The PDK used here is IHP SG13G2 with a modified .lib file: the timing, capacitance and power values were changed, while the .lef, .gds and wire RC files are unchanged. All results below are for the modified .lib, and differ from what the original PDK gives.

==> src/rtl/cpu_port_pins_pkg.sv <==
// Shared definitions for the 6510 on-chip I/O port: pin indices and the reset pin byte.
package cpu_port_pins_pkg;

   localparam int CPUPORT_LORAM      = 0;
   localparam int CPUPORT_HIRAM      = 1;
   localparam int CPUPORT_CHAREN     = 2;
   localparam int CPUPORT_CASS_WRT   = 3;
   localparam int CPUPORT_CASS_SENSE = 4;
   localparam int CPUPORT_CASS_MOTOR = 5;

   localparam logic [7:0] CPUPORT_RESET_PINS = 8'h3F;

   localparam int PORT_W = 8;

endpackage

==> src/rtl/cpu_port_float_bit.sv <==
// One unconnected port bit: remembers its last driven level while it is an input,
// then decays to 0 once the fade counter has run out.
module cpu_port_float_bit #(
   parameter int              FADE_W      = 24,
   parameter logic [FADE_W-1:0] FADE_CYCLES = 24'd350000
) (
   input  logic clk,
   input  logic reset,
   input  logic ddr,
   input  logic value,
   output logic hold
);

   logic [FADE_W-1:0] cnt;

   // Driven: track value and rearm fade. Input: count down, then drop the held level.
   always_ff @(posedge clk) begin
      if (reset) begin
         hold <= 1'b0;
         cnt  <= '0;
      end else if (ddr) begin
         hold <= value;
         cnt  <= FADE_CYCLES;
      end else if (cnt != '0) begin
         cnt  <= cnt - {{(FADE_W-1){1'b0}}, 1'b1};
      end else begin
         hold <= 1'b0;
      end
   end

endmodule

==> src/rtl/cpu_port_pins.sv <==
// Pin-level view of the 6510 I/O port: resolves direction, pulls, cassette sense and
// floating-bit decay into one registered pin byte that drives banking, cassette and $01 reads.
module cpu_port_pins
   import cpu_port_pins_pkg::*;
#(
   parameter int                FADE_W      = 24,
   parameter logic [FADE_W-1:0] FADE_CYCLES = 24'd350000,
   parameter logic [7:0]        PULL_MASK   = 8'h17,
   parameter logic [7:0]        FLOAT_MASK  = 8'hC0
) (
   input  logic       clk,
   input  logic       reset,
   input  logic [7:0] cpuport_ddr,
   input  logic [7:0] cpuport_value,
   input  logic       cass_sense_n,
   output logic [7:0] pins_o,
   output logic       loram,
   output logic       hiram,
   output logic       charen,
   output logic       cass_wrt,
   output logic       cass_motor
);

   logic [1:0]        sense_sync;
   logic [PORT_W-1:0] hold;
   logic [PORT_W-1:0] pin_d;
   logic [PORT_W-1:0] pin_q;

   // Two-flop synchroniser for the asynchronous cassette switch; idles released (1).
   always_ff @(posedge clk) begin
      if (reset) sense_sync <= 2'b11;
      else       sense_sync <= {sense_sync[0], cass_sense_n};
   end

   // Hold/decay cell only on bits with no external drive; others never use hold.
   for (genvar i = 0; i < PORT_W; i++) begin : g_bit
      if (FLOAT_MASK[i]) begin : g_float
         cpu_port_float_bit #(
            .FADE_W      (FADE_W),
            .FADE_CYCLES (FADE_CYCLES)
         ) u_float (
            .clk   (clk),
            .reset (reset),
            .ddr   (cpuport_ddr[i]),
            .value (cpuport_value[i]),
            .hold  (hold[i])
         );
      end else begin : g_fixed
         assign hold[i] = 1'b0;
      end
   end

   // Effective level per pin: outputs follow the data register, inputs see sense/hold/pulls.
   always_comb begin
      pin_d = '0;
      for (int i = 0; i < PORT_W; i++) begin
         if (cpuport_ddr[i])              pin_d[i] = cpuport_value[i];
         else if (i == CPUPORT_CASS_SENSE) pin_d[i] = sense_sync[1];
         else if (FLOAT_MASK[i])          pin_d[i] = hold[i];
         else                             pin_d[i] = PULL_MASK[i];
      end
   end

   // Single pin register so every output changes on the same edge.
   always_ff @(posedge clk) begin
      if (reset) pin_q <= CPUPORT_RESET_PINS;
      else       pin_q <= pin_d;
   end

   assign pins_o     = pin_q;
   assign loram      = pin_q[CPUPORT_LORAM];
   assign hiram      = pin_q[CPUPORT_HIRAM];
   assign charen     = pin_q[CPUPORT_CHAREN];
   assign cass_wrt   = pin_q[CPUPORT_CASS_WRT];
   // Motor transistor inverts the port line: pin low = motor on.
   assign cass_motor = ~pin_q[CPUPORT_CASS_MOTOR];

endmodule

==> config.mk <==
export PLATFORM = ihp-sg13g2
export DESIGN_NAME = cpu_port_pins
export DESIGN_NICKNAME = d
export VERILOG_FILES = /design/src/rtl/cpu_port_pins_pkg.sv /design/src/rtl/cpu_port_float_bit.sv /design/src/rtl/cpu_port_pins.sv
export SDC_FILE = /design/constraint.sdc
export NUM_CORES = 1
export LEC_CHECK = 0
export BUFFER_PORTS_ARGS = -buffer_cell sg13g2_buf_4
export CORE_UTILIZATION = 40
export DETAILED_ROUTE_END_ITERATION = 10
export LIB_FILES = /design/modified/sg13g2_stdcell_typ_1p20V_25C.lib
export SLEW_MARGIN = 20
export SYNTH_ARGS = -nofsm -noshare
export SYNTH_HDL_FRONTEND = slang
export SYNTH_SLANG_ARGS = --single-unit
==> constraint.sdc <==
create_clock -name clk -period 2.24 [get_ports clk]
set_input_delay 0.448 -clock clk [delete_from_list [all_inputs] [get_ports clk]]
set_output_delay 0.448 -clock clk [all_outputs]
set_load 0.02 [all_outputs]
==> ihp-sg13g2_excerpts/config.mk <==
# Some lines of ihp-sg13g2/config.mk
# The design's config.mk overrides what is set with ?=.
export DONT_USE_CELLS += \
sg13g2_lgcp_1 \
sg13g2_sighold \
sg13g2_slgcp_1 \
sg13g2_dfrbp_2
export MIN_ROUTING_LAYER    ?= Metal2
export MAX_ROUTING_LAYER    ?= Metal5
==> ihp-sg13g2_excerpts/tech.lef <==
# Some lines of ihp-sg13g2/lef/sg13g2_tech.lef
LAYER Metal1
  TYPE ROUTING ;
  DIRECTION HORIZONTAL ;
  PITCH 0.42 ;
  WIDTH 0.16 ;
END Metal1
LAYER Metal2
  TYPE ROUTING ;
  DIRECTION VERTICAL ;
  PITCH 0.48 ;
  WIDTH 0.20 ;
END Metal2
LAYER Metal3
  TYPE ROUTING ;
  DIRECTION HORIZONTAL ;
  PITCH 0.42 ;
  WIDTH 0.20 ;
END Metal3
LAYER Metal4
  TYPE ROUTING ;
  DIRECTION VERTICAL ;
  PITCH 0.48 ;
  WIDTH 0.20 ;
END Metal4
LAYER Metal5
  TYPE ROUTING ;
  DIRECTION HORIZONTAL ;
  PITCH 0.42 ;
  WIDTH 0.20 ;
END Metal5
# Some lines of ihp-sg13g2/lef/sg13g2_stdcell.lef
SITE CoreSite
  CLASS CORE ;
  SIZE 0.48 BY 3.78 ;
END CoreSite
==> ihp-sg13g2_excerpts/setRC.tcl <==
# Some lines of ihp-sg13g2/setRC.tcl
# Resistance in kohm and capacitance in pF, per um of wire. Final timing uses extracted values instead.
set_layer_rc -layer Metal2 -resistance 2.53519E-03 -capacitance 1.69121E-04
set_layer_rc -layer Metal3 -resistance 1.54329E-03 -capacitance 1.82832E-04
set_layer_rc -layer Metal4 -resistance 6.31424E-04 -capacitance 1.66454E-04
set_layer_rc -layer Metal5 -resistance 6.84051E-04 -capacitance 8.57431E-05
set_wire_rc -signal -resistance 2.07259E-03 -capacitance 1.73072E-04
set_wire_rc -clock -resistance 2.48603E-03 -capacitance 1.44812E-04
==> ihp-sg13g2_excerpts/modified/cells.lib <==
/* modified .lib (not the original values) */
/* An excerpt, not the whole library; the values are the modified ones that the flow read. It holds,
   for a selection of cell families, the type with the most instances after synthesis of the first
   run. Some cells of the worst setup path after layout of the first run are included. Some of that
   path's arcs have their delay table, with only the index points near the path's slews and loads.
   Further tables are examples, with their first few index points only. Other cells, attributes and
   tables are omitted. */
/* /design/modified/sg13g2_stdcell_typ_1p20V_25C.lib (modified) */
library (sg13g2_stdcell_typ_1p20V_25C) {
  delay_model : table_lookup;
  capacitive_load_unit (1,pf);
  leakage_power_unit : "1pW";
  time_unit : "1ns";
  voltage_unit : "1V";
  nom_voltage : 1.2;
  power_lut_template (POWER_7x7ds1) {
    variable_1 : input_transition_time;
    variable_2 : total_output_net_capacitance;
  }
  lu_table_template (TIMING_DELAY_7x7ds1) {
    variable_1 : input_net_transition;
    variable_2 : total_output_net_capacitance;
  }
  power_lut_template (passive_POWER_7x1ds1) {
    variable_1 : input_transition_time;
  }
  cell (sg13g2_a21oi_1) {
    area : 9.072;
    cell_leakage_power : 131.649;
    pin (Y) {
      direction : "output";
      function : "!((A1*A2)+B1)";
      max_capacitance : 0.3;
      timing () {
        related_pin : "A1";
        timing_sense : negative_unate;
        timing_type : combinational;
        cell_rise (TIMING_DELAY_7x7ds1) {
          index_1 ("0.0186, 0.0966");
          index_2 ("0.001, 0.0234, 0.039");
          values ( \
            "0.0347135, 0.13224, 0.198865", \
            "0.0537594, 0.15626, 0.223198" \
          );
        }
      }
      internal_power () {
        related_pin : "B1";
        rise_power (POWER_7x7ds1) {
          index_1 ("0.0186, 0.0966, 0.174");
          index_2 ("0.001, 0.0234, 0.039");
          values ( \
            "0.00262369, 0.00314717, 0.00309888", \
            "0.00255414, 0.00285601, 0.0029122", \
            "0.00273431, 0.00276645, 0.00283607" \
          );
        }
      }
    }
    pin (A1) {
      direction : "input";
      capacitance : 0.00259197;
    }
    pin (A2) {
      direction : "input";
      capacitance : 0.00262256;
    }
    pin (B1) {
      direction : "input";
      capacitance : 0.00247533;
    }
  }
  cell (sg13g2_and2_1) {
    area : 9.072;
    cell_leakage_power : 145.867;
    pin (X) {
      direction : "output";
      function : "(A*B)";
      max_capacitance : 0.3;
      timing () {
        related_pin : "A";
        timing_sense : positive_unate;
        timing_type : combinational;
        cell_rise (TIMING_DELAY_7x7ds1) {
          index_1 ("0.0186, 0.0966, 0.174");
          index_2 ("0.001, 0.0234");
          values ( \
            "0.0543639, 0.110767", \
            "0.0807595, 0.137961", \
            "0.098081, 0.15596" \
          );
        }
      }
    }
    pin (A) {
      direction : "input";
      capacitance : 0.00226288;
    }
    pin (B) {
      direction : "input";
      capacitance : 0.00225715;
    }
  }
  cell (sg13g2_buf_1) {
    area : 7.2576;
    cell_leakage_power : 98.1821;
    pin (X) {
      direction : "output";
      function : "A";
      max_capacitance : 0.3;
      timing () {
        related_pin : "A";
        timing_sense : positive_unate;
        timing_type : combinational;
        cell_fall (TIMING_DELAY_7x7ds1) {
          index_1 ("0.0186, 0.0966");
          index_2 ("0.0234, 0.039");
          values ( \
            "0.0819972, 0.108508", \
            "0.108023, 0.134585" \
          );
        }
      }
    }
    pin (A) {
      direction : "input";
      capacitance : 0.00237656;
    }
  }
  cell (sg13g2_dfrbpq_1) {
    area : 48.9888;
    cell_leakage_power : 423.728;
    pin (Q) {
      direction : "output";
      function : "IQ";
      max_capacitance : 0.3;
      timing () {
        related_pin : "CLK";
        timing_sense : non_unate;
        timing_type : rising_edge;
        cell_fall (TIMING_DELAY_7x7ds1) {
          index_1 ("0.0186, 0.0966");
          index_2 ("0.0234, 0.039");
          values ( \
            "0.104559, 0.121866", \
            "0.123426, 0.140801" \
          );
        }
      }
    }
    pin (CLK) {
      direction : "input";
      capacitance : 0.00299125;
      internal_power () {
        rise_power (passive_POWER_7x1ds1) {
          index_1 ("0.0186, 0.0966, 0.174");
          values ( \
            "0.0118201, 0.0114067, 0.011435" \
          );
        }
      }
    }
    pin (D) {
      direction : "input";
      capacitance : 0.00153319;
    }
    pin (RESET_B) {
      direction : "input";
      capacitance : 0.00549359;
    }
    ff (IQ,IQN) {
      clear : "RESET_B'";
      clocked_on : "CLK";
      next_state : "D";
    }
  }
  cell (sg13g2_inv_1) {
    area : 5.4432;
    cell_leakage_power : 39.062;
    pin (Y) {
      direction : "output";
      function : "!(A)";
      max_capacitance : 0.3;
      timing () {
        related_pin : "A";
        timing_sense : negative_unate;
        timing_type : combinational;
        cell_rise (TIMING_DELAY_7x7ds1) {
          index_1 ("0.0186, 0.0966, 0.174");
          index_2 ("0.001, 0.0234");
          values ( \
            "0.0148066, 0.0611258", \
            "0.02868, 0.0917129", \
            "0.0356107, 0.115942" \
          );
        }
      }
    }
    pin (A) {
      direction : "input";
      capacitance : 0.00321154;
    }
  }
  cell (sg13g2_mux2_1) {
    area : 18.144;
    cell_leakage_power : 231.559;
    pin (X) {
      direction : "output";
      function : "(!S*A0)+(S*A1)";
      max_capacitance : 0.3;
      timing () {
        related_pin : "A0";
        timing_sense : positive_unate;
        timing_type : combinational;
        cell_rise (TIMING_DELAY_7x7ds1) {
          index_1 ("0.0186, 0.0966, 0.174");
          index_2 ("0.001, 0.0234");
          values ( \
            "0.0388812, 0.0736365", \
            "0.056359, 0.091278", \
            "0.0682525, 0.103611" \
          );
        }
      }
    }
    pin (A0) {
      direction : "input";
      capacitance : 0.00364252;
    }
    pin (A1) {
      direction : "input";
      capacitance : 0.00377884;
    }
    pin (S) {
      direction : "input";
      capacitance : 0.00661591;
    }
  }
  cell (sg13g2_nand2_1) {
    area : 7.2576;
    cell_leakage_power : 94.2449;
    pin (Y) {
      direction : "output";
      function : "!(A*B)";
      max_capacitance : 0.3;
    }
    pin (A) {
      direction : "input";
      capacitance : 0.00375171;
    }
    pin (B) {
      direction : "input";
      capacitance : 0.00387156;
    }
  }
  cell (sg13g2_nand4_1) {
    area : 10.8864;
    pin (Y) {
      direction : "output";
      function : "!(A*B*C*D)";
      max_capacitance : 0.3;
      timing () {
        related_pin : "A";
        timing_sense : negative_unate;
        timing_type : combinational;
        cell_fall (TIMING_DELAY_7x7ds1) {
          index_1 ("0.174, 0.3294");
          index_2 ("0.001, 0.0234, 0.039");
          values ( \
            "0.068141, 0.202839, 0.285744", \
            "0.0858036, 0.243092, 0.330121" \
          );
        }
      }
    }
    pin (A) {
      direction : "input";
      capacitance : 0.00373234;
    }
    pin (B) {
      direction : "input";
      capacitance : 0.00391344;
    }
    pin (C) {
      direction : "input";
      capacitance : 0.00393779;
    }
    pin (D) {
      direction : "input";
      capacitance : 0.00389914;
    }
  }
  cell (sg13g2_nor2_1) {
    area : 7.2576;
    cell_leakage_power : 56.388;
    pin (Y) {
      direction : "output";
      function : "!(A+B)";
      max_capacitance : 0.3;
      timing () {
        related_pin : "B";
        timing_sense : negative_unate;
        timing_type : combinational;
        cell_fall (TIMING_DELAY_7x7ds1) {
          index_1 ("0.0186, 0.0966, 0.174");
          index_2 ("0.001, 0.0234, 0.039");
          values ( \
            "0.0122857, 0.0412947, 0.0605982", \
            "0.02419, 0.0670774, 0.088027", \
            "0.0305444, 0.0863279, 0.110985" \
          );
        }
      }
      internal_power () {
        related_pin : "B";
        rise_power (POWER_7x7ds1) {
          index_1 ("0.0186, 0.0966");
          index_2 ("0.001, 0.0234");
          values ( \
            "0.00201821, 0.00239569", \
            "0.00194284, 0.00216684" \
          );
        }
      }
    }
    pin (A) {
      direction : "input";
      capacitance : 0.00395288;
    }
    pin (B) {
      direction : "input";
      capacitance : 0.00379478;
    }
  }
  cell (sg13g2_nor4_2) {
    area : 21.7728;
    pin (Y) {
      direction : "output";
      function : "!(A+B+C+D)";
      max_capacitance : 0.6;
      timing () {
        related_pin : "A";
        timing_sense : negative_unate;
        timing_type : combinational;
        cell_rise (TIMING_DELAY_7x7ds1) {
          index_1 ("0.0186, 0.0966");
          index_2 ("0.001, 0.0468");
          values ( \
            "0.0622742, 0.216224", \
            "0.0765296, 0.230787" \
          );
        }
      }
    }
    pin (A) {
      direction : "input";
      capacitance : 0.00748654;
    }
    pin (B) {
      direction : "input";
      capacitance : 0.00743231;
    }
    pin (C) {
      direction : "input";
      capacitance : 0.00737368;
    }
    pin (D) {
      direction : "input";
      capacitance : 0.00719416;
    }
  }
  cell (sg13g2_o21ai_1) {
    area : 9.072;
    cell_leakage_power : 87.3816;
    pin (Y) {
      direction : "output";
      function : "!((A1+A2)*B1)";
      max_capacitance : 0.3;
      timing () {
        related_pin : "A1";
        timing_sense : negative_unate;
        timing_type : combinational;
        cell_rise (TIMING_DELAY_7x7ds1) {
          index_1 ("0.0186, 0.0966, 0.174");
          index_2 ("0.001, 0.0234, 0.039");
          values ( \
            "0.035426, 0.118522, 0.175422", \
            "0.0505346, 0.135697, 0.192746", \
            "0.0603585, 0.150395, 0.207653" \
          );
        }
      }
    }
    pin (A1) {
      direction : "input";
      capacitance : 0.00414701;
    }
    pin (A2) {
      direction : "input";
      capacitance : 0.00410894;
    }
    pin (B1) {
      direction : "input";
      capacitance : 0.00394784;
    }
  }
  cell (sg13g2_or2_1) {
    area : 9.072;
    cell_leakage_power : 101.108;
    pin (X) {
      direction : "output";
      function : "(A+B)";
      max_capacitance : 0.3;
    }
    pin (A) {
      direction : "input";
      capacitance : 0.00303656;
    }
    pin (B) {
      direction : "input";
      capacitance : 0.00282546;
    }
  }
  cell (sg13g2_or3_1) {
    area : 12.7008;
    pin (X) {
      direction : "output";
      function : "(A+B+C)";
      max_capacitance : 0.3;
      timing () {
        related_pin : "B";
        timing_sense : positive_unate;
        timing_type : combinational;
        cell_fall (TIMING_DELAY_7x7ds1) {
          index_1 ("0.174, 0.3294");
          index_2 ("0.0234, 0.039");
          values ( \
            "0.185424, 0.213529", \
            "0.211196, 0.239668" \
          );
        }
      }
    }
    pin (A) {
      direction : "input";
      capacitance : 0.0031909;
    }
    pin (B) {
      direction : "input";
      capacitance : 0.00310898;
    }
    pin (C) {
      direction : "input";
      capacitance : 0.00295579;
    }
  }
  cell (sg13g2_tiehi) {
    area : 7.2576;
    cell_leakage_power : 36.001;
    pin (L_HI) {
      direction : "output";
      function : "1";
    }
  }
  cell (sg13g2_xnor2_1) {
    area : 14.5152;
    cell_leakage_power : 179.186;
    pin (Y) {
      direction : "output";
      function : "!(A^B)";
      max_capacitance : 0.3;
      timing () {
        related_pin : "A";
        timing_sense : non_unate;
        timing_type : combinational;
        cell_rise (TIMING_DELAY_7x7ds1) {
          index_1 ("0.0186, 0.0966, 0.174");
          index_2 ("0.001, 0.0234, 0.039");
          values ( \
            "0.0331816, 0.113713, 0.168572", \
            "0.0499821, 0.133336, 0.188416", \
            "0.0604188, 0.150284, 0.20584" \
          );
        }
      }
    }
    pin (A) {
      direction : "input";
      capacitance : 0.00528448;
    }
    pin (B) {
      direction : "input";
      capacitance : 0.00478301;
    }
  }
}
Results with the modified .lib:
======== The excerpt's cells in the synthesized netlist of the first run ========
cells by type
  cell type         count  total area (µm²)
  dfrbpq_1          60     2939.3
  nor2_1            35     254.0
  a21oi_1           32     290.3
  o21ai_1           22     199.6
  nand2_1           19     137.9
  buf_1             16     116.1
  xnor2_1           11     159.7
  nand4_1           11     119.8
  inv_1             11     59.9
  and2_1            10     90.7
  or2_1             9      81.6
  mux2_1            6      108.9
  or3_1             4      50.8
  nor4_2            3      65.3
  tiehi             1      7.3
  other types (14)  66     722.1
  total             316    5403.3

======== Slew, load and delay along the final worst setup path of the first run ========
Loads are pin plus wire capacitance. Wire resistance can move a delay away from a plain table lookup.
launch
  kind .................................... register to register
  launch clock arrival .................... 0.2413 ns
arcs
  cell type  pins      edges         input wire delay (ns)  input slew (ns)  load capacitance (pF)  arc delay (ns)  output arrival (ns)
  dfrbpq_1   CLK to Q  rise to fall  0.0000                 0.0210           0.0286                 0.1106          0.3519
  nor4_2     A to Y    fall to rise  0.0005                 0.0466           0.0426                 0.2068          0.5592
  nand4_1    A to Y    rise to fall  0.0009                 0.2246           0.0255                 0.2270          0.7871
  or3_1      B to X    fall to fall  0.0003                 0.2119           0.0237                 0.1921          0.9795
  buf_1      A to X    fall to fall  0.0003                 0.0698           0.0256                 0.1026          1.0824
  a21oi_1    A1 to Y   fall to rise  0.0005                 0.0651           0.0055                 0.0662          1.1491
  nor2_1     B to Y    rise to fall  0.0000                 0.0591           0.0022                 0.0204          1.1695
at the end point
  data arrival time ....................... 1.1695 ns
  data required time ...................... 2.4262 ns
  path slack .............................. 1.2567 ns

Results with the modified .lib:
==> results.md, run 1 <==
- Synth Cell Area: 5403 sq um
- RePlAce Congestion: 0.4644
- Mapped Cells: 316
- Post-DRT Antenna Nets: 0
- Status: finished with violations
- Total GRT Usage: 0.05189
- FMAX: 1017 MHz
- Chip Width: 151.2 um
- Most frequent cells in the layout: dfrbpq_1, tiehi, nor2_1
- Clk_skew: 0.001998 ns
- PwrDens: 445.8 nW/um^2
- CTS clock-pin slew for the worst setup and hold paths: 0.02 ns
- # diodes: 0
- Final Slew Violations: 0
- Final worst path period share: 0.4390
- Hold wc startpoint: sense_sync[0]$_SDFF_PP1_
- Via density: 5.532
- # IOs: 32
- Site Rows: 30
- Register area share after synthesis: 0.5440
- Critical path fanouts, max: 8
- Crit path DAT: 1.17 ns
- Worst IR Drop VDD: 10,770 uV
- CTS resizes: 0
- Area post-placement: 6214 sq um
- Wire length per cell: 19.26 um
- Yosys warns: 1
- Vias in the first global route: 2,315
- Area Overhead vs Synth: 22.67%
- Port bufs: 31
- CTS sink cnt: 60
- # setup viols final: 0
- First-pass GRT wire length: 13,660 um
- Startpoint Class: register
- Setup TNS: 0 ns
- Routed wl Metal3: 3324 um
- Worst skew pair latency: 0.24 ns
- Relative slew slack: 0.8680
- Clock Path Buffers: 2
- Tap Cells: 0
- DR vias: 2,318
- Hold Buf Count CTS: 0
- Failing checks: max-fanout violations
- R2r setup slk: 1.26 ns
- Layout Utilization: 0.5053
- Worst R2R Start: g_bit[6].g_float.u_float.cnt[0]$_SDFFE_PP0P_
- Num CTS Buffers: 17
- Crit Path Category: reg2reg
- Routed WL: 8068 um
- Core Area: 13,120 sq um
- Layout cell share with drive strength beyond 1: 0.1241
- Post-synthesis register bit count: 60
- Grt total ovfl: 0
- Die footprint: 22,870 sq um
- H-tree levels: 4
- Max-fanout violation count: 1
- Post-route cell area: 6628 sq um
- Slowest stage delay, CP: 0.23 ns
- Drt initial violations: 97
- Root buffer cell: buf_4
- Fin crit period: 0.9833 ns
- Worst path required time: 2.43 ns
- Worst min-delay path class: reg2reg
- Crit path from: g_bit[6].g_float.u_float.cnt[0]$_SDFFE_PP0P_
- Post-DP HPWL: 6100 um
- Wl on Metal2: 4660 um
- Final Hold Viols: 0
- Mapped Avg Cell Area: 17.10 sq um
- Slowest cell on the critical path: nand4_1
- RSZ-0062 raised after global routing: false
- Worst-Margin Slew: 0.3311 ns
- Post-synth cell types: 29
- First-pass DRT Iterations: 4
- Initial core utilization: 0.4119
- CP Capture Type: register
- Pin count of the biggest net entering global routing: 17
- Initial antenna violation count: 0
- Critical Path, Cell by Cell: nor4_2 -> nand4_1 -> or3_1 -> buf_1 -> a21oi_1 -> nor2_1
- Max Cap Violations: 0
- CTS tree: built
- Postcts setup bufs: 0
- NumNets Final: 436
- Die height: 151.2 um
- Metal4 routed WL: 78 um
- Pleak: 292.6 nW
- DRC viols: 0
stage by stage:
step	worst slack, ns	power (W)	std cells	hold WS (ns)
finish	1.257	0.002955	419	0.1499
global route	1.136	0.003059	419	0.1580
CTS	1.247	0.002976	419	0.1497
detailed placement	1.221	0.001907	398	0.1451
global placement	1.239	0.001903	398	0.1447
floorplan	1.388	0.001833	375	0.1379
state kept, by name (all words and copies together), names as in the netlist:
signal / cells
pins_o: 8
g_bit.g_float.u_float.hold: 2
sense_sync: 2
g_bit.g_float.u_float.cnt: 48
critical path: cells and delay by family (launching register included):
family | cells | cell delay [ns]
AO/OA/AOI/OAI | 1 | 0.07
buffers and inverters | 1 | 0.10
flip-flops | 1 | 0.11
AND/OR/NAND/NOR | 4 | 0.65
final timing paths:
kind | to | depth (start not counted)
hold reg to reg | sense_sync[1]$_SDFF_PP1_ | 1
setup / recovery | g_bit[6].g_float.u_float.cnt[5]$_SDFFE_PP0P_ | 6
setup reg to reg | g_bit[6].g_float.u_float.cnt[5]$_SDFFE_PP0P_ | 6
hold / removal | sense_sync[1]$_SDFF_PP1_ | 1
routing by layer:
layer,global-route usage,up-vias,share of wire
Metal3,0.07711,26,0.41
Metal5,0,-,0.00062
Metal4,0,2,0.0097
Metal1,-,1281,-
Metal2,0.1380,1009,0.58
kinds of logic after synthesis:
family	synth area share
buffers and inverters	0.03694
xor gates and xnor gates	0.04835
and+or+nand+nor	0.2539
muxes	0.02015
other	0.001343
DFF	0.5440
AOI/OAI and AO/OA	0.09537
cell usage after synthesis, drive strengths merged:
cell	count	area (sq um)
inv	11	59.88
nor2b	3	27.22
mux2	6	108.9
a21oi	32	290.3
xnor2	11	159.7
nand2b	9	81.65
or2	9	81.65
and3	1	12.70
and4	1	14.52
tiehi	1	7.258
nor3	16	152.4
a21o	2	25.40
nand3	8	72.58
and2	10	90.72
buf	18	139.7
nand4	11	119.8
nor4	9	130.6
o21ai	22	199.6
nor2	35	254.0
nand2	19	137.9
nand3b	8	101.6
or4	3	43.55
or3	4	50.80
dfrbpq	60	2939
xor2	7	101.6
where the power goes:
part / switching [W] / internal [W]
Clock: 0.000311 / 0.000744
Sequential: 0.0000368 / 0.00161
Combinational: 0.000127 / 0.000122
cell type report:
class	instances	area (sq um)
clock buffer	17	391.9
multi-input combinational	226	2257
clock inverter	4	21.77
timing repair buffer	41	522.5
inverter	11	59.88
sequential	60	2939
tie	60	435.5
fill	771	6490
(Power assumes the default switching activity.)
==> run 2: changes to the inputs <==
Clock period 2.24 ns to 0.95 ns, I/O delays scaled along.
Results with the modified .lib:
==> run 2 against run 1 <==
  * The run still ends with max-fanout violations unresolved
  * First-iteration DRC count is 63% higher
  * Total power is 140% higher
  * Combinational power increased by 140%
  * Critical endpoint is now g_bit[7].g_float.u_float.cnt[22]$_SDFFE_PP0P_
==> results.md, run 2 (synthesized netlist as in run 1, its figures left out) <==
- Status: finished with violations
- Failing checks: max-fanout violations
- Postcts setup bufs: 0
- Worst skew pair latency: 0.24 ns
- Critical path buffers and inverters: 2
- NumNets Final: 444
- Most frequent cells in the layout: dfrbpq_1, tiehi, nor2_1
- Critical Path, Cell by Cell: nor4_2 -> nand4_1 -> buf_1 -> buf_1 -> nor3_1 -> nand3_1 -> a21oi_1
- Root buffer cell: buf_4
- Layout cell share with drive strength beyond 1: 0.1265
- Clk_skew: 0.002461 ns
- Final cell count without fillers: 427
- Drt initial violations: 158
- Slowest cell on the critical path: nor4_2
- Total GRT Usage: 0.05185
- Worst min-delay path class: in2reg
- FMAX: 1204 MHz
- Setup slack after layout: 0.1198 ns
- Startpoint Class: register
- Num CTS Buffers: 17
- # setup viols final: 0
- Die footprint: 22,870 sq um
- Crit path DAT: 1.01 ns
- Final worst path period share: 0.8739
- Die height: 151.2 um
- Final Slew Violations: 0
- CP Capture Type: register
- Relative slew slack: 0.9050
- Wire length per cell: 19.28 um
- Post-DRT Antenna Nets: 0
- Max-fanout violation count: 1
- Hold Buf Count CTS: 0
- DRC viols: 0
- Site Rows: 30
- Worst path required time: 1.13 ns
- Crit Path Category: reg2reg
- Critical path fanouts, max: 7
- RSZ-0062 raised after global routing: false
- Wl on Metal2: 4805 um
- Routed wl Metal3: 3377 um
- CTS sink cnt: 60
- Tap Cells: 0
- CTS clock-pin slew for the worst setup and hold paths: 0.02 ns
- Final Hold Viols: 0
- Vias in the first global route: 2,330
- Largest Register: g_bit.g_float.u_float.cnt
- DR vias: 2,301
- Port bufs: 31
- Area Overhead vs Synth: 23.81%
- Core Area: 13,120 sq um
- Initial antenna violation count: 0
- H-tree levels: 4
- Pleak: 288.8 nW
- Via density: 5.389
- Most common cell on crit path: buf_1
- First-pass GRT wire length: 13,760 um
- PwrDens: 1047 nW/um^2
- First-pass DRT Iterations: 4
- CTS tree: built
- Placed insts: 406
- # diodes: 0
- Chip Width: 151.2 um
- Slowest stage delay, CP: 0.13 ns
- Post-DP HPWL: 6276 um
- CTS resizes: 0
- Delay-heaviest family, CP: simple AND/OR/NAND/NOR gates
- Worst-Margin Slew: 0.2383 ns
- Worst IR Drop VDD: 8491 uV
- Pin count of the biggest net entering global routing: 17
- Setup TNS: 0 ns
- Clock Path Buffers: 2
- # IOs: 32
- Routed WL: 8233 um
- Max Cap Violations: 0
- Pre-CTS setup slack: 0.1270 ns
- Metal4 routed WL: 50 um
- RePlAce Congestion: 0.4642
- Max reg flops: 48
- Fin crit period: 0.8302 ns
- Grt total ovfl: 0
- Initial core utilization: 0.4119
==> run 2: cell types whose count changed in the layout (fill, tap and decap cells not counted) <==
| cell | previous run | this run |
|---|---|---|
| buf_1 | 10 | 16 |
| buf_2 | 0 | 2 |
==> run 2: layout make-up <==
| class | instances | area, sq um |
|---|---|---|
| Fill cell | 775 | 6428 |
| Clock buffer | 17 | 391.9 |
| Multi-Input combinational cell | 226 | 2257 |
| Timing Repair Buffer | 49 | 584.2 |
| Inverter | 11 | 59.88 |
| Sequential cell | 60 | 2939 |
| Clock inverter | 4 | 21.77 |
| Tie cell | 60 | 435.5 |
==> run 2: per-layer routing <==
metal,vias up,GRT usage,share of wire
Metal2,990,0.1358,0.58
Metal5,-,0,0
Metal3,12,0.07861,0.41
Metal4,0,0,0.0061
Metal1,1299,-,-
==> run 2: per-stage QoR <==
step | util | total power [W] | cell area, sq um | hold WS (ns)
floorplan | - | 0.004322 | 5831 | 0.1379
global placement | 0.4784 | 0.004506 | 6276 | 0.1455
detailed placement | 0.4784 | 0.004514 | 6276 | 0.1448
CTS | 0.5100 | 0.007061 | 6690 | 0.02750
global route | 0.5100 | 0.007253 | 6690 | 0.01964
finish | 0.5100 | 0.007007 | 6690 | 0.04221
==> run 2: path summary, 6_finish.rpt <==
check	startpoint	to	slack, ns	cells after the start
setup / recovery	g_bit[7].g_float.u_float.cnt[4]$_SDFFE_PP0P_	g_bit[7].g_float.u_float.cnt[22]$_SDFFE_PP0P_	0.12	7
hold / removal	cpuport_ddr[0]	pins_o[0]$_SDFF_PP1_	0.04	2
setup reg to reg	g_bit[7].g_float.u_float.cnt[4]$_SDFFE_PP0P_	g_bit[7].g_float.u_float.cnt[22]$_SDFFE_PP0P_	0.12	7
hold reg to reg	g_bit[6].g_float.u_float.cnt[23]$_SDFFE_PP0P_	g_bit[6].g_float.u_float.cnt[23]$_SDFFE_PP0P_	0.15	2
==> run 2: worst reg2reg max path: stages, from the launching register on <==
cell and delay [ns]:
dfrbpq_1 0.11, nor4_2 0.13, nand4_1 0.10, buf_1 0.12, buf_1 0.10, nor3_1 0.08
nand3_1 0.06, a21oi_1 0.05
==> run 2: report_power, final <==
group          switching [W]  internal, W
sequential         0.0000859      0.00380
clock               0.000755      0.00175
combinational       0.000308     0.000302
